## src/rtl/commit_unit.sv

```systemverilog
// commit_unit: ROB retire stage; writes regfile, issues stores, redirects and flushes on mispredict.
// Optional COMMIT_PERF_CNT_EN adds commitCount/mispredictCount outputs.
module commit_unit #(
  parameter int ROB          = 2,
  parameter int WIDTH        = 31,
  parameter int FLUSH_CYCLES = 2
) (
  input  logic             clk,
  input  logic             reset,
  input  logic             headValid,
  input  logic [WIDTH:0]   headResult,
  input  logic [WIDTH+4:0] headInfo,
  input  logic [ROB:0]     headTag,
  output logic             headPop,
  output logic             regWrEn,
  output logic [4:0]       regWrAddr,
  output logic [WIDTH:0]   regWrData,
  output logic [ROB:0]     regWrTag,
  output logic             memReq,
  output logic [WIDTH:0]   memAddr,
  output logic [WIDTH:0]   memData,
  input  logic             memAck,
  output logic             redirectValid,
  output logic [WIDTH:0]   redirectPC,
  output logic             bpuUpdate,
  output logic             bpuMispredict,
  output logic             flush
`ifdef COMMIT_PERF_CNT_EN
  ,
  output logic [31:0]      commitCount,
  output logic [31:0]      mispredictCount
`endif
);
  typedef enum logic [1:0] {IDLE, STORE_WAIT, FLUSH} state_t;
  state_t state;
  logic [2:0] cnt;
  logic rw, mw, ctl, link, mis, take;
  logic [WIDTH:0] dest;
  always_comb begin
    rw   = headInfo[WIDTH+4];
    mw   = headInfo[WIDTH+3];
    ctl  = headInfo[WIDTH+2] | headInfo[WIDTH+1];
    dest = headInfo[WIDTH:0];
    mis  = ctl && (headResult != dest);
    take = (state == IDLE) && headValid && !mw;
    // only plain register ops and jump-and-link write rd; r0 is never written
    link = rw && (headInfo[4:0] != 5'd0) && (!ctl || headInfo[WIDTH+1]);
  end
  always_ff @(posedge clk or negedge reset) begin
    if (!reset) begin
      state         <= IDLE;
      cnt           <= 3'd0;
      headPop       <= 1'b0;
      regWrEn       <= 1'b0;
      regWrAddr     <= 5'd0;
      regWrData     <= '0;
      regWrTag      <= '0;
      memReq        <= 1'b0;
      memAddr       <= '0;
      memData       <= '0;
      redirectValid <= 1'b0;
      redirectPC    <= '0;
      bpuUpdate     <= 1'b0;
      bpuMispredict <= 1'b0;
      flush         <= 1'b0;
    end else begin
      headPop       <= 1'b0;
      regWrEn       <= 1'b0;
      redirectValid <= 1'b0;
      bpuUpdate     <= 1'b0;
      bpuMispredict <= 1'b0;
      case (state)
        IDLE: begin
          if (headValid && mw) begin
            memReq  <= 1'b1;
            memAddr <= dest;
            memData <= headResult;
            state   <= STORE_WAIT;
          end
          if (take) begin
            headPop       <= 1'b1;
            bpuUpdate     <= ctl;
            bpuMispredict <= mis;
            regWrEn       <= link;
            if (link) begin
              regWrAddr <= headInfo[4:0];
              regWrData <= headResult;
              regWrTag  <= headTag;
            end
            if (mis) begin
              redirectValid <= 1'b1;
              redirectPC    <= headResult;
              flush         <= 1'b1;
              cnt           <= 3'(FLUSH_CYCLES);
              state         <= FLUSH;
            end
          end
        end
        STORE_WAIT: begin
          if (memAck) begin
            memReq  <= 1'b0;
            headPop <= 1'b1;
            state   <= IDLE;
          end
        end
        FLUSH: begin
          if (cnt != 3'd0) begin
            cnt <= cnt - 3'd1;
          end else begin
            flush <= 1'b0;
            state <= IDLE;
          end
        end
        default: state <= IDLE;
      endcase
    end
  end
`ifdef COMMIT_PERF_CNT_EN
  logic pop_now, mis_now;
  always_comb begin
    pop_now = take || ((state == STORE_WAIT) && memAck);
    mis_now = take && mis;
  end
  always_ff @(posedge clk or negedge reset) begin
    if (!reset) begin
      commitCount     <= 32'd0;
      mispredictCount <= 32'd0;
    end else begin
      commitCount     <= commitCount + 32'(pop_now);
      mispredictCount <= mispredictCount + 32'(mis_now);
    end
  end
`endif
endmodule

```

## config.mk

```make
export PLATFORM = asap7
export DESIGN_NAME = commit_unit
export DESIGN_NICKNAME = d
export VERILOG_FILES = /design/src/rtl/commit_unit.sv
export SDC_FILE = /design/constraint.sdc
export NUM_CORES = 1
export LEC_CHECK = 0
export CAP_MARGIN = 10
export CORE_ASPECT_RATIO = 0.75
export CORE_UTILIZATION = 57
export CORNER = TC
export CTS_CLUSTER_SIZE = 24
export DETAILED_ROUTE_END_ITERATION = 8
export DONT_BUFFER_PORTS = 1
export PLACE_DENSITY_LB_ADDON = 0.3
export SYNTH_ARGS = -nofsm -noshare
export SYNTH_HDL_FRONTEND = slang
export SYNTH_SLANG_ARGS = --single-unit
```

## constraint.sdc

```tcl
# times in ps, capacitances in fF
create_clock -name clk -period 260 [get_ports clk]
set_input_delay 26 -clock clk [delete_from_list [all_inputs] [get_ports clk]]
set_output_delay 26 -clock clk [all_outputs]
set_load 3 [all_outputs]
```

Yosys cells after proc, flatten, opt, wreduce, memory -nomap -nowiden
Cells that the tools add are included.
{ "word_totals": {"ram_bits": 0, "reg_bits": 148, "inputBits": 75, "mem_count": 0, "rom_bits": 0, "latch_bits": 0, "elab_cells": 76} }
{ "classes": {"n_div": 0, "shift": 0, "n_bitwise": 1, "magnitude_cmp": 0, "mul": 0, "muxes": 29, "eq_ne": 9, "reduce_logical": 21, "n_addsub": 1} }
{ "ops": {"columns": ["operator", "n"], "rows": [
  ["!= test 32 bit", 1],
  ["2-to-1 mux 1 bit", 16],
  ["2-to-1 mux 2 bit", 5],
  ["!= test 2 bit (second input constant)", 5],
  ["2-to-1 mux 3 bit", 3],
  ["AND reduction 3 bit", 3],
  ["AND reduction 4 bit", 2],
  ["logical AND 1 bit", 6],
  ["one-hot mux 1 bit (2 select lines)", 3],
  ["one-hot mux 2 bit (3 select lines)", 1],
  ["one-hot mux 3 bit (2 select lines)", 1],
  ["nonzero test 5 bit", 1],
  ["AND reduction 2 bit", 2],
  ["nonzero test 2 bit", 2],
  ["nonzero test 3 bit", 1],
  ["subtractor 3 x 1 -> 3 bit (second input constant)", 1],
  ["equality test 2 x 1 -> 1 bit (second input constant)", 1],
  ["equality test 2 bit (second input constant)", 1],
  ["logical NOT 1 bit", 2],
  ["logical NOT 2 bit", 1],
  ["!= test 2 x 1 -> 1 bit (second input constant)", 1],
  ["logical OR 1 bit", 1],
  ["OR 1 bit", 1]
]} }

Depth between registers and ports, before layout
{ "depth": {"ltp_word": 6, "ltp_mapped": 7} }

Least setup slack after synthesis
OpenSTA, ideal clock, no wires.
{ "synth_timing": {"path_type": "input -> register", "startpoint": "input port headInfo[13]", "endpoint": "register redirectPC[23]", "arrival_ps": 262.3, "slack_ps": -21.1, "path_stages": 7, "n_path_buf": 1, "required_ps": 241.2, "path_cell_list": "XOR2x2 > OR4x1 > OR5x1 > OR4x2 > NAND2x2 > BUFx6f > AO21x2"} }
{ "synth_between": {"elab_chain_cells": 3} }
{ "synth_lines": {"columns": ["element", "line_no", "rtl"], "rows": [
  ["start, declared", "12", "input logic [WIDTH+4:0] headInfo,"],
  ["!= test 32 bit", "44", "mis = ctl && (headResult != dest);"],
  ["logical AND 1 bit", "44", null],
  ["AND reduction 3 bit (no line)", null, null],
  ["end signal, assigned", "92", "redirectPC <= headResult;"],
  ["end, declared", "24", "output logic [WIDTH:0] redirectPC,"]
]} }
Every way passes these cells.
A chain may end at the register's enable or synchronous reset.

Final worst setup path
{ "layout_timing": {"startpoint": "register state[0]", "endpoint": "register memAddr[17]"} }
{ "layout_between": {"elab_chain_cells": 2} }
{ "layout_lines": {"columns": ["element", "line_no", "rtl"], "rows": [
  ["start, declared", "35", "state_t state;"],
  ["start signal, assigned", "51", "state <= IDLE;"],
  ["start signal, assigned", "78", "state <= STORE_WAIT;"],
  ["start signal, assigned", "95", "state <= FLUSH;"],
  ["logical NOT 2 bit", "72", "case (state)"],
  ["AND reduction 2 bit (no line)", null, null],
  ["end signal, assigned", "76", "memAddr <= dest;"],
  ["end, declared", "20", "output logic [WIDTH:0] memAddr,"]
]} }
Every way passes these cells.

==> results.yml <==
run_status:
  outcome: "finished with violations"
  violations: "negative hold slack, negative setup slack"
logic_synthesis:
  synth-adder-area-share: 0
  synth-seq-cells: 147
  syn-cell-area_um2: 98.61
  async_flop_share: 1.000
  ys_seq_area_frac: 0.5651
  synth-simple-area-share: 0.1431
  synth_compound_area_frac: 0.1391
  synth_comb_area_leader: "simple AND/OR/NAND/NOR gates"
  netlist_instances: 678
  synth_flop_cell: "DFFASRHQNx1"
  yosysWarnings: 1
  synth_area_per_cell_um2: 0.1454
  yosysUniqueCellTypes: 27
  synth_xor_area_frac: 0.05205
clock_network:
  cts.path.max_buffers: 2
  path_clk_slew_ps: 16
  cts_max_level: 4
  numCtsBuffers: 17
  cts_sinks: 147
  clock-root-buffer: "BUFx4"
  clock_latency_ps: 83
  cts_tree: "done"
drt:
  vias: 8568
  drtIter0Drc: 253
  wirelength_um: 2982
  dr.pass1.iters: 4
  wl_per_cell_um: 2.450
  drcViolationCount: 0
  vias_per_cell: 7.040
  drtAntennaViolNets: 0
cells_and_area:
  mostFrequentLayoutCells: "297 x BUFx2, 150 x INVx1, 147 x DFFASRHQNx1, 147 x TIEHIx1, 107 x AO21x1"
  regArea_um2: 55.72
  fin_area_um2: 135.1
  nFillCells: 620
  final_common_cell: "BUFx2"
  nets: 1198
  drive_above_1_share: 0.3815
  multi_input_area_um2: 33.55
  antennaDiodeCount: 0
  syn_to_final_growth_pct: 37.05
run:
  cap_violations: 0
global_route:
  grt_pass1_vias: 6974
  grt_max_degree: 85
  grt_pass1_wl_um: 3934
  gr-total-overflow: 0
  grt_use_total: 0.1370
timing:
  skew_ps: 5.187
  whs_ps: -17.76
  worst_slew_pin_slew_ps: 186.9
  setup_viol: 17
  min_period_ps: 269.3
  worst_slack_ps: -9.286
  final_max_slew_viol_count: 0
  tns_ps: -63.41
  final-hold-violation-count: 42
  fmax_ghz: 3.714
  max_slew_margin: 0.4160
  fin_crit_sh: 1.036
  rsz0062_at_grt: "yes"
critical_path:
  required_ps: 323
  startpoint_type: "flop"
  end_kind: "flop"
  crit_start: "state[0]$_DFFE_PN0P_"
  r2r-start: "state[0]$_DFFE_PN0P_"
  cp_common_cell: "AND3x1"
  crit_fanout: 41
  worstPathCellList: "AND3x1 > BUFx5 > BUFx10 > AND3x1 > AO21x1"
  critPathTopFamily: "buffers and inverters"
  slowest_stage: "DFFASRHQNx1"
  cp_slowest_stage_delay_ps: 61
  worst-setup-path-type: "flop to flop"
  arrival_ps: 332
  cp.buffers_inverters: 2
power_and_ir_drop:
  power_mw: 3.309
  leakage_nw: 95.31
  ir_worst_vdd_v: 0.01363
  p_int_mw: 2.017
  p_comb_frac: 0.421
  seqPwrFrac: 0.391
  p_per_area_nw_per_um2: 24490
  switching_share: 0.3904
  clockPowerShare: 0.187
  switchingPower_mw: 1.292
min_path:
  min_path_type: "input pin to flop"
  hold_start: "headInfo[34]"
floorplanning:
  die-area_um2: 230.1
  die_w_um: 17.19
  rows: 41
  start_util: 0.5891
  coreArea_um2: 167.4
  die_h_um: 13.39
  ios: 218
place:
  portBuffers: 0
  dp_hpwl_um: 1679
  routabilityCongestion: 0.5709
  placed_area_um2: 106.7
  pre_cts_slack_ps: -33.34
synthesized netlist by cell type (2+ instances only):
| cell type | n | area, um^2 |
|---|---|---|
| INVx1 | 150 | 6.561 |
| NOR2x1 | 40 | 3.499 |
| AND3x1 | 99 | 8.661 |
| NAND2x1 | 4 | 0.3499 |
| BUFx6f | 3 | 0.4374 |
| XOR2x2 | 32 | 5.132 |
| OAI21x1 | 3 | 0.3499 |
| OA21x2 | 5 | 0.5103 |
| OR5x1 | 5 | 0.5832 |
| AO21x2 | 28 | 2.858 |
| BUFx2 | 35 | 2.552 |
| DFFASRHQNx1 | 147 | 55.72 |
| AO21x1 | 107 | 9.360 |
| OR4x1 | 4 | 0.4082 |
| AND2x2 | 2 | 0.1750 |
| BUFx3 | 3 | 0.2624 |
routing by layer:
layer  routed length, um  global-route usage
M2                   803              0.3020
M3                  1431              0.2587
M4                   598             0.07742
M5                   149             0.04095
M6                     0            0.001594
M7                     0            0.001256
per-stage QoR:
step,instances,hold WS [ps],utilization
floorplan,824,4.837,-
detailed placement,884,8.139,0.6373
global route,1217,-26.76,0.8074
CTS,1099,-37.66,0.7491
finish,1217,-17.76,0.8074
global placement,884,9.247,0.6373
cell families (layout without fill, tap and decap cells):
group                     after synthesis  count (layout)
AOI/OAI and AO/OA                     148             148
xor gates and xnor gates               32              32
buffers and inverters                 192             503
DFF                                   147             147
other                                   1             147
and+or+nand+nor                       158             158
worst paths after layout:
kind | slack (ps) | endpoint | cells after the start
worst min register to register | 58 | flush$_DFFE_PN0P_ | 1
worst max-delay path | -9 | memAddr[17]$_DFFE_PN0P_ | 5
max in group asynchronous | 143 | memAddr[6]$_DFFE_PN0P_ | 6
worst max register to register | -9 | memAddr[17]$_DFFE_PN0P_ | 5
worst min-delay path | -18 | memAddr[24]$_DFFE_PN0P_ | 2
min in group asynchronous | 15 | memAddr[16]$_DFFE_PN0P_ | 5
registers in the layout, indices dropped and copies added (netlist names):
name           cells
regWrAddr          5
memReq             1
regWrTag           3
headPop            1
memAddr           32
cnt                3
regWrEn            1
bpuUpdate          1
bpuMispredict      1
regWrData         32
redirectPC        32
state              2
flush              1
memData           32
power groups by stage:
stage / clock, mW / combinational (mW) / sequential, mW
CTS: 0.615 / 1.30 / 1.28
finish: 0.620 / 1.39 / 1.29
floorplan: 0 / 1.06 / 1.27
detailed placement: 0 / 1.18 / 1.29
global route: 0.638 / 1.44 / 1.31
global placement: 0 / 1.16 / 1.29
cell type report:
class                      count  area share
multi-input combinational    338      0.2482
clock inverter                10    0.006581
sequential                   147      0.4123
timing repair buffer         321      0.1880
clock buffer                  21     0.03053
tie                          147     0.04758
inverter                     151     0.04898
tap                           82     0.01769
timing repair:
item,in CTS,in global routing
gates cloned,0,2
setup buffers,0,1
pin swaps,0,5
setup endpoints to repair,25,76
hold endpoints to repair,288,102
hold buffers,184,115
Power figures use the tool's default switching activity.
